File: src/rtl/out_write_queue.sv
// out_write_queue: buffers display-write requests in a DEPTH-entry FIFO and
// drains them one at a time as a single-cycle outdisplay strobe, followed by
// GAP idle cycles, for the downstream 8-slot hex display driver.
//
// Optional build macro OUT_COALESCE_EN: a push that targets the same display
// slot as the newest still-queued entry overwrites that entry's values in
// place instead of allocating a new one.
//
// state  | meaning
// IDLE   | waiting for a queued entry; pops head when count != 0
// PULSE  | outdisplay high this cycle; schedules the idle gap
// WAIT   | counting down gap_cnt idle cycles before the next pop
module out_write_queue #(
  parameter int DEPTH = 8,
  parameter int GAP   = 3
) (
  input  logic                     clock,
  input  logic                     reset,
  input  logic                     wr_valid,
  output logic                     wr_ready,
  input  logic [15:0]              wr_val1,
  input  logic [15:0]              wr_val2,
  input  logic [2:0]               wr_sel,
  output logic [15:0]              outval1,
  output logic [15:0]              outval2,
  output logic [2:0]               outsel,
  output logic                     outdisplay,
  output logic [$clog2(DEPTH):0]   count,
  output logic                     overflow,
  input  logic                     clr_ovf
);

  localparam int AW = $clog2(DEPTH);
  localparam logic [AW:0] CNT_FULL = (AW+1)'(DEPTH);
  localparam logic [AW:0] CNT_ONE  = (AW+1)'(1);

  typedef enum logic [1:0] {ST_IDLE, ST_PULSE, ST_WAIT} state_t;

  state_t         state_q, state_d;
  logic [3:0]     gap_cnt, gap_d;
  logic [15:0]    mem_v1 [DEPTH];
  logic [15:0]    mem_v2 [DEPTH];
  logic [2:0]     mem_sel [DEPTH];
  logic [AW-1:0]  wr_ptr, rd_ptr, last_ptr;
  logic           push, pop, alloc, coalesce;

  // Ready depends only on registered occupancy, never on a same-edge pop.
  assign wr_ready = (count != CNT_FULL);
  assign push     = wr_valid && wr_ready;
  assign alloc    = push && !coalesce;
  assign last_ptr = wr_ptr - 1'b1;

`ifdef OUT_COALESCE_EN
  logic [2:0] last_sel;
  logic       last_vld;

  // The newest entry is being popped this edge exactly when it is the only one.
  assign coalesce = push && last_vld && (wr_sel == last_sel) && !(pop && count == CNT_ONE);

  // Track the slot of the newest queued entry while it is still in the FIFO.
  always_ff @(posedge clock or posedge reset) begin
    if (reset) begin
      last_sel <= '0;
      last_vld <= 1'b0;
    end else if (alloc) begin
      last_sel <= wr_sel;
      last_vld <= 1'b1;
    end else if (pop && count == CNT_ONE) begin
      last_vld <= 1'b0;
    end
  end
`else
  assign coalesce = 1'b0;
`endif

  // Entry storage: new entries at wr_ptr, coalesced writes patch the newest one.
  always_ff @(posedge clock) begin
    if (alloc) begin
      mem_v1[wr_ptr]  <= wr_val1;
      mem_v2[wr_ptr]  <= wr_val2;
      mem_sel[wr_ptr] <= wr_sel;
    end else if (coalesce) begin
      mem_v1[last_ptr] <= wr_val1;
      mem_v2[last_ptr] <= wr_val2;
    end
  end

  // Pointers and occupancy; simultaneous alloc and pop leave count unchanged.
  always_ff @(posedge clock or posedge reset) begin
    if (reset) begin
      wr_ptr <= '0;
      rd_ptr <= '0;
      count  <= '0;
    end else begin
      if (alloc) wr_ptr <= wr_ptr + 1'b1;
      if (pop)   rd_ptr <= rd_ptr + 1'b1;
      if (alloc && !pop)      count <= count + 1'b1;
      else if (!alloc && pop) count <= count - 1'b1;
    end
  end

  // Drain sequencer next-state: pop from IDLE, strobe, then GAP idle cycles.
  always_comb begin
    state_d = state_q;
    gap_d   = gap_cnt;
    pop     = 1'b0;
    case (state_q)
      ST_IDLE: begin
        if (count != '0) begin
          pop     = 1'b1;
          state_d = ST_PULSE;
        end
      end
      ST_PULSE: begin
        if (GAP == 0) begin
          state_d = ST_IDLE;
        end else begin
          gap_d   = 4'(GAP - 1);
          state_d = ST_WAIT;
        end
      end
      ST_WAIT: begin
        if (gap_cnt == 4'd0) state_d = ST_IDLE;
        else                 gap_d   = gap_cnt - 4'd1;
      end
      default: state_d = ST_IDLE;
    endcase
  end

  // Sequencer state register and gap down-counter.
  always_ff @(posedge clock or posedge reset) begin
    if (reset) begin
      state_q <= ST_IDLE;
      gap_cnt <= '0;
    end else begin
      state_q <= state_d;
      gap_cnt <= gap_d;
    end
  end

  // Output registers hold the last popped entry; strobe only on the pop edge.
  always_ff @(posedge clock or posedge reset) begin
    if (reset) begin
      outval1    <= '0;
      outval2    <= '0;
      outsel     <= '0;
      outdisplay <= 1'b0;
    end else begin
      outdisplay <= pop;
      if (pop) begin
        outval1 <= mem_v1[rd_ptr];
        outval2 <= mem_v2[rd_ptr];
        outsel  <= mem_sel[rd_ptr];
      end
    end
  end

  // Sticky overflow; a new stall wins over a same-cycle clear.
  always_ff @(posedge clock or posedge reset) begin
    if (reset)                      overflow <= 1'b0;
    else if (wr_valid && !wr_ready) overflow <= 1'b1;
    else if (clr_ovf)               overflow <= 1'b0;
  end

endmodule

File: config.mk
export PLATFORM = asap7
export DESIGN_NAME = out_write_queue
export DESIGN_NICKNAME = d
export VERILOG_FILES = /design/src/rtl/out_write_queue.sv
export SDC_FILE = /design/constraint.sdc
export NUM_CORES = 1
export LEC_CHECK = 0
export BUFFER_PORTS_ARGS = -buffer_cell BUFx2_ASAP7_75t_R
export CAP_MARGIN = 20
export CORE_ASPECT_RATIO = 0.6
export CORE_MARGIN = 1
export CORE_UTILIZATION = 30
export CORNER = BC
export CTS_BUF_LIST = BUFx8_ASAP7_75t_R
export CTS_CLUSTER_DIAMETER = 50
export DETAILED_ROUTE_END_ITERATION = 6
export PLACE_DENSITY = 0.47
export SLEW_MARGIN = 20
export SYNTH_ARGS = -nofsm -noshare
export SYNTH_HDL_FRONTEND = slang
export SYNTH_SLANG_ARGS = --single-unit
File: constraint.sdc
# times in ps, capacitances in fF
create_clock -name clock -period 590 [get_ports clock]
set_clock_uncertainty 10 [all_clocks]
set_input_delay 59 -clock clock [delete_from_list [all_inputs] [get_ports clock]]
set_output_delay 59 -clock clock [all_outputs]
set_load 1 [all_outputs]
==> impl_metrics.tcl, run 1 <==
set metrics [dict create \
    routed_wirelength_um 4620 \
    area_growth_pct 5.49 \
    end_kind "register" \
    cpPeakStageDelay_ps 103 \
    grt_use_total 0.0649 \
    cts_buffers 38 \
    clkSlewWorstSetupHoldPaths_ps 13 \
    dr_total_vias 13600 \
    portBuffers 80 \
    htreeDepth 2 \
    wl_m4_um 243 \
    clock_latency_ps 65 \
    wl_m2_um 2290 \
    wl_m3_um 1930 \
    grt_pass1_wl_um 6890 \
    tns_ps 0 \
    rsz0062_at_grt "false" \
    yosysMostFrequentCell "DFFHQNx1" \
    grt_max_degree 95 \
    cts.sinks 333 \
    dpl.hpwl_um 2610 \
    synth_flop_cell "DFFHQNx1" \
    core_um2 712 \
    async_flop_share 0.159 \
    yosysSeqAreaShare 0.468 \
    hp-class "in -> reg" \
    finalSetupViolCount 0 \
    drc 0 \
    irDropWorstVdd_mv 4.55 \
    synth_fa_ha_area_frac 0.000939 \
    path_cells "BUFx6f, OA211x2, OR5x1, OA21x2" \
    dieArea_um2 840 \
    tightestPinTransition_ps 227 \
    grt_pass1_vias 12100 \
    cts_tree "done" \
    postRouteAntennaNets 0 \
    placementRows 76 \
    syn_inst 1622 \
    max_cap_violations 0 \
    holdBufCountCts 4 \
    p_per_area_nw_per_um2 20400 \
    place_area_um2 220 \
    synth-compound-area-share 0.223 \
    synth_top_cell_by_area "DFFHQNx1" \
    yosys.area_share.simple 0.204 \
    first_iter_violations 320 \
    num_io_pins 81 \
    synth_xor_area_frac 0.00516 \
    fin_crit_sh 0.552 \
    die_h_um 22.9 \
    avgRoutedWirePerCell_um 2.41 \
    post_cts_resized 0 \
    avgSynthCellArea_um2 0.134 \
    ys_types 32 \
    cts_root_buffer "BUFx8" \
    gp_congestion 0.516 \
    finalPower_mw 4.69 \
    netlist_area_um2 217 \
    crit_type "reg -> reg" \
    synth-seq-cells 333 \
    period_needed_ps 326 \
    netlist.area_leader.share 0.376 \
    yosysWarningCount 1 \
    yosys-top-cells-count "DFFHQNx1, NOR2x1, INVx1" \
    n_antenna_cell 0 \
    final_layout_size_suffix_gt1_frac 0.286 \
    slew_headroom 0.292 \
    synth_comb_area_leader "compound AO/OA/AOI/OAI gates" \
    hold_violations 0 \
    crit_buf_inv 1 \
    initial_core_util 0.305 \
    final_net_count 1732 \
    finalNonFillerCells 1913 \
    finalMaxSlewViolations 0 \
    whs_ps 5.86 \
    fin_area_um2 229 \
    crit_required_ps 639 \
    status "completed" \
    max_freq_mhz 3070 \
    placed_cells 1839 \
    die_w_um 36.8 \
    arrival_ps 375 \
    synth_top_cells_by_area "DFFHQNx1, NOR2x1, DFFASRHQNx1" \
    dr.pass1.iters 4 \
    routed_via_density 7.10 \
    cp_top_family "flip-flops" \
    power.leakage_nw 131 \
    grt-ovfl-total 0 \
    cp_max_fo 94 \
    post-cts-setup-buffers 0 \
    clk_path_buf_depth 3 \
    critPathLaunchType "register" \
    slowest_stage "DFFASRHQNx1" \
]
cell families after synthesis:
family	Yosys count
other cells	1
simple gates	492
buf+inv	315
compound gates	473
xor+xnor	7
fa+ha+maj	1
flops	333
area by class of cell:
cell class | instances | area (um^2)
inverter | 196 | 8.62
fill | 3313 | 483
sequential | 333 | 102
tap | 191 | 5.57
multi-input combinational | 973 | 94.3
clock inverter | 22 | 1.01
timing repair buffer | 97 | 7.38
tie | 53 | 2.32
clock buffer | 48 | 8.40
path summary, 6_finish.rpt:
path / start / to / slack, ps / cells past startpoint
worst max-delay path: rd_ptr[0] / outsel[0] / 264 / 4
worst min-delay path: wr_val1[7] / mem_v1[6][7] / 6 / 2
worst max register to register: rd_ptr[0] / outsel[0] / 264 / 4
worst min register to register: mem_v1[2][5] / mem_v1[2][5] / 36 / 2
max in group asynchronous: reset / outval1[12] / 504 / 3
min in group asynchronous: reset / outval1[4] / 18 / 3
per-stage QoR:
stage	utilization	setup slack [ps]
after floorplan	-	351
after global placement	0.308	272
after detailed placement	0.308	270
after CTS	0.322	271
after global routing	0.322	255
final	0.322	264
per-layer routing:
metal	vias up	track usage	share of wire
M1	5419	-	-
M2	7596	0.173	0.50
M3	446	0.112	0.42
M4	117	0.0165	0.053
M5	0	0.0182	0.034
M6	0	0	0
M7	-	0	0
flip-flops by register name (all words and copies together), names as in the netlist, 3 cells and up:
signal,count
mem_v1,128
gap_cnt,4
wr_ptr,3
mem_sel,24
mem_v2,128
rd_ptr,3
outval2,16
outval1,16
count,4
outsel,3
power breakdown:
group	leakage [nW]	total [mW]	switching, mW	internal, mW
clock network	7.71	0.688	0.313	0.374
logic	73.7	2.00	0.898	1.10
registers	49.2	2.00	0.342	1.66
total	131	4.69	1.55	3.13
placed cells by master, fill, tap and decap left out:
cell type	netlist	layout
AND2x2	3	3
AND2x4	1	1
AND3x1	8	4
AND3x2	0	4
AND4x1	4	2
AND4x2	0	2
AO21x1	143	143
AO21x2	106	106
AO221x1	2	2
AO32x1	2	2
AOI21x1	1	1
BUFx2	52	84
BUFx3	34	11
BUFx6f	15	2
BUFx8	0	48
DFFASRHQNx1	53	53
DFFHQNx1	280	280
FAx1	1	1
INVx1	194	212
INVx2	2	6
NAND2x1	182	182
NAND3x2	1	1
NOR2x1	250	250
OA211x2	142	142
OA21x2	74	74
OAI21x1	2	2
OAI22x1	1	1
OR2x2	1	1
OR3x1	4	4
OR4x1	2	1
OR4x2	0	1
OR5x1	36	36
TIEHIx1	1	53
XNOR2x2	7	7
(Power assumes the default switching activity.)
==> inputs of run 2 (changes only) <==
PLACE_DENSITY = 0.49   (was 0.47)
clock period = 280 ps   (was 590 ps; I/O delays follow)
==> run 2 against run 1 <==
  * Worst setup slack worse by 250 ps
  * Utilization up 2.2 points
  * Global-route usage up 0.21 points
  * Die area unchanged
  * Clock power up 110%
  * Via count up 6.8%
  * Total power up 120%
  * Register-to-register slack worse by 250 ps
==> impl_metrics.tcl, run 2 (synthesized netlist as in run 1, its figures left out) <==
set metrics [dict create \
    largest_registers "mem_v1 (128), mem_v2 (128), mem_sel (24)" \
    max_freq_mhz 3710 \
    postRouteAntennaNets 0 \
    routed_wirelength_um 4760 \
    irDropWorstVdd_mv 11.7 \
    end_kind "register" \
    hp-class "in -> reg" \
    cpPeakStageDelay_ps 52 \
    area_growth_pct 12.7 \
    max_cap_violations 0 \
    cts_tree "done" \
    dr.pass1.iters 4 \
    crit_required_ps 327 \
    dr_total_vias 14500 \
    final_net_count 1915 \
    cts_buffers 37 \
    critPathLaunchType "register" \
    path_common_cell "BUFx24" \
    wl_m3_um 2010 \
    portBuffers 80 \
    layout_setup_ws_ps 10.3 \
    dp_worst_setup_slack_ps 42.9 \
    r2r_cells 5 \
    num_io_pins 81 \
    arrival_ps 317 \
    dpl.hpwl_um 2950 \
    final_common_cell "DFFHQNx1" \
    tns_ps 0 \
    wl_m4_um 287 \
    rsz0062_at_grt "false" \
    dieArea_um2 840 \
    initial_core_util 0.305 \
    htreeDepth 2 \
    drc 0 \
    gp_congestion 0.530 \
    grt_use_m2 0.183 \
    period_needed_ps 270 \
    p_per_area_nw_per_um2 41300 \
    holdBufCountCts 151 \
    slowest_stage "OA211x2" \
    use_m4 0.0160 \
    finalPower_mw 10.1 \
    grt_max_degree 124 \
    status "completed" \
    layout_common_cells "DFFHQNx1, NOR2x1, BUFx2" \
    hold_violations 0 \
    post-cts-setup-buffers 0 \
    busiest_layer "M2" \
    tightestPinTransition_ps 160 \
    final_layout_size_suffix_gt1_frac 0.356 \
    slew_headroom 0.500 \
    grt_use_m3 0.118 \
    grt_use_total 0.0670 \
    die_h_um 22.9 \
    fin_crit_sh 0.963 \
    post_cts_resized 0 \
    r2r-end "outsel[1]" \
    grt_pass1_wl_um 7220 \
    core_um2 712 \
    path_cells "BUFx24, BUFx24, OA211x2, OR5x1, OA21x2" \
    finalSetupViolCount 0 \
    cp_max_fo 110 \
    grt_pass1_vias 13000 \
    cp-endpoint "outsel[1]" \
    clock_latency_ps 64 \
    finalMaxSlewViolations 0 \
    layout.area.seq_um2 102 \
    crit_type "reg -> reg" \
    cp-startpoint "rd_ptr[0]" \
    r2r_start "rd_ptr[0]" \
    power.leakage_nw 143 \
    placementRows 76 \
    wl_m2_um 2360 \
    clk_path_buf_depth 3 \
    routed_via_density 6.92 \
    die_w_um 36.8 \
    r2r_slack_ps 10 \
    grt-ovfl-total 0 \
    cts.sinks 333 \
    n_antenna_cell 0 \
    multi_input_area_um2 94.3 \
    avgRoutedWirePerCell_um 2.27 \
    cts_root_buffer "BUFx8" \
    first_iter_violations 345 \
    clkSlewWorstSetupHoldPaths_ps 14 \
    fillCellCount 3401 \
]
[run 2: metrics by stage]
stage | cell area [um^2] | utilization | hold slack (ps) | instances
floorplan | 220 | - | 12.1 | 1674
global placement | 224 | 0.315 | 24.6 | 1875
detailed placement | 224 | 0.315 | 24.5 | 1875
CTS | 245 | 0.343 | 1.37 | 2094
global route | 245 | 0.344 | 3.19 | 2095
finish | 245 | 0.344 | 5.37 | 2095
[run 2: worst min-delay path by stage]
stage | startpoint | end | cells past startpoint
finish | wr_valid | wr_ptr[0] | 4
floorplan | clr_ovf | overflow | 1
global route | wr_valid | wr_ptr[0] | 4
detailed placement | clr_ovf | overflow | 2
CTS | wr_valid | wr_ptr[0] | 4
global placement | clr_ovf | overflow | 2
[run 2: routing by layer]
metal | share of wire | vias up
M2 | 0.50 | 8058
M4 | 0.060 | 117
M3 | 0.42 | 545
M6 | 0 | 0
M1 | - | 5784
M5 | 0.022 | 0
M7 | 0 | -
[run 2: critical path, delay by kind of cell (launching register included)]
kind | cells | cell delay (ps)
DFF | 1 | 51
buffers and inverters | 2 | 51
AOI/OAI and AO/OA | 2 | 65
and+or+nand+nor | 1 | 31
[run 2: power by group]
part           internal (mW)  switching, mW  total (mW)
logic                   2.50           2.00        4.50
clock network          0.789          0.660        1.45
registers               3.49          0.688        4.18
[run 2: final cells by class]
cell class / instances / area share
flip-flops and latches: 333 / 0.415
multi-input cells: 973 / 0.385
repair buffers: 281 / 0.0944
inverters: 196 / 0.0352
clock buffers: 48 / 0.0343
well taps: 191 / 0.0227
tie cells: 53 / 0.00946
clock inverters: 20 / 0.00381
==> inputs of run 3 (changes only) <==
ABC_AREA = 0   (was not set)
PLACE_DENSITY = 0.47   (was 0.49)
SLEW_MARGIN = 10   (was 20)
clock period = 260 ps   (was 280 ps; I/O delays follow)
==> run 3 against run 2 <==
  * Combinational power is 7.8% higher
  * Die area stayed put
  * Total power is 7.6% higher
  * Largest cell class unchanged
==> impl_metrics.tcl, run 3 (synthesized netlist as in run 1, its figures left out) <==
set metrics [dict create \
    period_needed_ps 238 \
    grt_pass1_vias 13300 \
    wl_m3_um 2050 \
    tns_ps 0 \
    portBuffers 80 \
    core_um2 712 \
    cts_buffers 39 \
    wl_m4_um 249 \
    die_w_um 36.8 \
    postRouteAntennaNets 0 \
    cts_root_buffer "BUFx8" \
    final_common_cell "DFFHQNx1" \
    cts.sinks 333 \
    grt_use_total 0.0683 \
    fin_area_um2 246 \
    grt_max_degree 42 \
    clock_latency_ps 65 \
    avgRoutedWirePerCell_um 2.32 \
    routed_via_density 6.92 \
    final_layout_size_suffix_gt1_frac 0.359 \
    tightestPinTransition_ps 94.1 \
    grt_pass1_wl_um 7320 \
    grt-ovfl-total 0 \
    crit_type "reg -> reg" \
    wl_m2_um 2470 \
    placementRows 76 \
    p_per_area_nw_per_um2 44400 \
    cp_max_fo 22 \
    cpPeakStageDelay_ps 46 \
    status "completed" \
    area_growth_pct 12.9 \
    crit_required_ps 305 \
    slowest_stage "OR4x2" \
    critPathLaunchType "register" \
    r2r_slack_ps 22 \
    cp-endpoint "mem_v1[2][0]" \
    dr_total_vias 14500 \
    largest_registers "mem_v1 (128), mem_v2 (128), mem_sel (24)" \
    first_iter_violations 286 \
    crit_buf_inv 2 \
    max_freq_mhz 4190 \
    initial_core_util 0.305 \
    max_cap_violations 0 \
    num_io_pins 81 \
    cp.depth 7 \
    fin_crit_sh 0.917 \
    hold_violations 0 \
    post_cts_resized 0 \
    drc 0 \
    irDropWorstVdd_mv 8.32 \
    dp_worst_setup_slack_ps 34.8 \
    n_antenna_cell 0 \
    layout_common_cells "DFFHQNx1, NOR2x1, BUFx2" \
    clk_path_buf_depth 3 \
    final_net_count 1926 \
    finalMaxSlewViolations 0 \
    path_cells "AND3x1, AO21x1, OR4x2, BUFx6f, NAND2x1, OA21x2, BUFx2" \
    end_kind "register" \
    routed_wirelength_um 4870 \
    cp_top_family "simple AND/OR/NAND/NOR gates" \
    power.leakage_nw 143 \
    slew_headroom 0.706 \
    hp-class "in -> reg" \
    dpl.hpwl_um 3070 \
    dieArea_um2 840 \
    finalSetupViolCount 0 \
    layout_setup_ws_ps 21.6 \
    cts_tree "done" \
    cp-startpoint "count[2]" \
    gp_congestion 0.538 \
    whs_ps 9.90 \
    r2r_cells 7 \
    rsz0062_at_grt "false" \
    finalPower_mw 10.9 \
    dr.pass1.iters 5 \
    htreeDepth 2 \
    place_area_um2 225 \
    r2r_start "count[2]" \
    arrival_ps 283 \
    die_h_um 22.9 \
    clkSlewWorstSetupHoldPaths_ps 12 \
    r2r-end "mem_v1[2][0]" \
]
## run 3: changes by cell type in the layout (fill, tap and decap cells not counted), sizes merged
cell  previous run  this run
BUF            329       337
## run 3: metrics by stage
step	utilization	instances
final	0.345	2103
after global routing	0.345	2103
after CTS	0.345	2103
after detailed placement	0.316	1884
after global placement	0.316	1884
after floorplan	-	1674
## run 3: layout make-up
type,instances,area [um^2]
Sequential cell,333,102
Tie cell,53,2.32
Fill cell,3463,467
Multi-Input combinational cell,973,94.3
Tap cell,191,5.57
Timing Repair Buffer,290,23.7
Clock buffer,47,8.22
Inverter,196,8.62
Clock inverter,20,0.977
## run 3: worst reg2reg max path: stages, from the launching register on
cell         delay (ps)
DFFASRHQNx1          43
AND3x1               21
AO21x1               22
OR4x2                47
BUFx6f               25
NAND2x1              32
OA21x2               17
BUFx2                12
## run 3: worst min path at each step
| stage | slack (ps) | from | endpoint | cells past startpoint |
|---|---|---|---|---|
| 4_1_cts | 6 | wr_val1[12] | mem_v1[6][12] | 5 |
| 3_3_place_gp | 23 | clr_ovf | overflow | 2 |
| 5_1_grt | 8 | wr_val2[0] | mem_v2[6][0] | 5 |
| 3_5_place_dp | 23 | clr_ovf | overflow | 2 |
| 2_1_floorplan | 10 | clr_ovf | overflow | 1 |
| 6_report | 10 | wr_val2[4] | mem_v2[7][4] | 5 |
## run 3: what timing repair did
action	in CTS	in global routing
hold buffers	152	0
endpoints found under the hold margin	300	0
setup buffers	0	0
## run 3: per-layer routing
metal / up-vias / part of all wire / global-route usage
M2: 8145 / 0.51 / 0.186
M1: 5804 / - / -
M3: 479 / 0.42 / 0.121
M4: 121 / 0.051 / 0.0152
M6: 0 / 0 / 0
M5: 0 / 0.022 / 0.0119
M7: - / 0 / 0
## run 3: report_power, final
| group | internal, mW | switching (mW) | leakage [nW] |
|---|---|---|---|
| logic | 2.67 | 2.18 | 86.6 |
| registers | 3.76 | 0.742 | 49.2 |
| clock network | 0.833 | 0.713 | 7.59 |
| total | 7.27 | 3.63 | 143 |
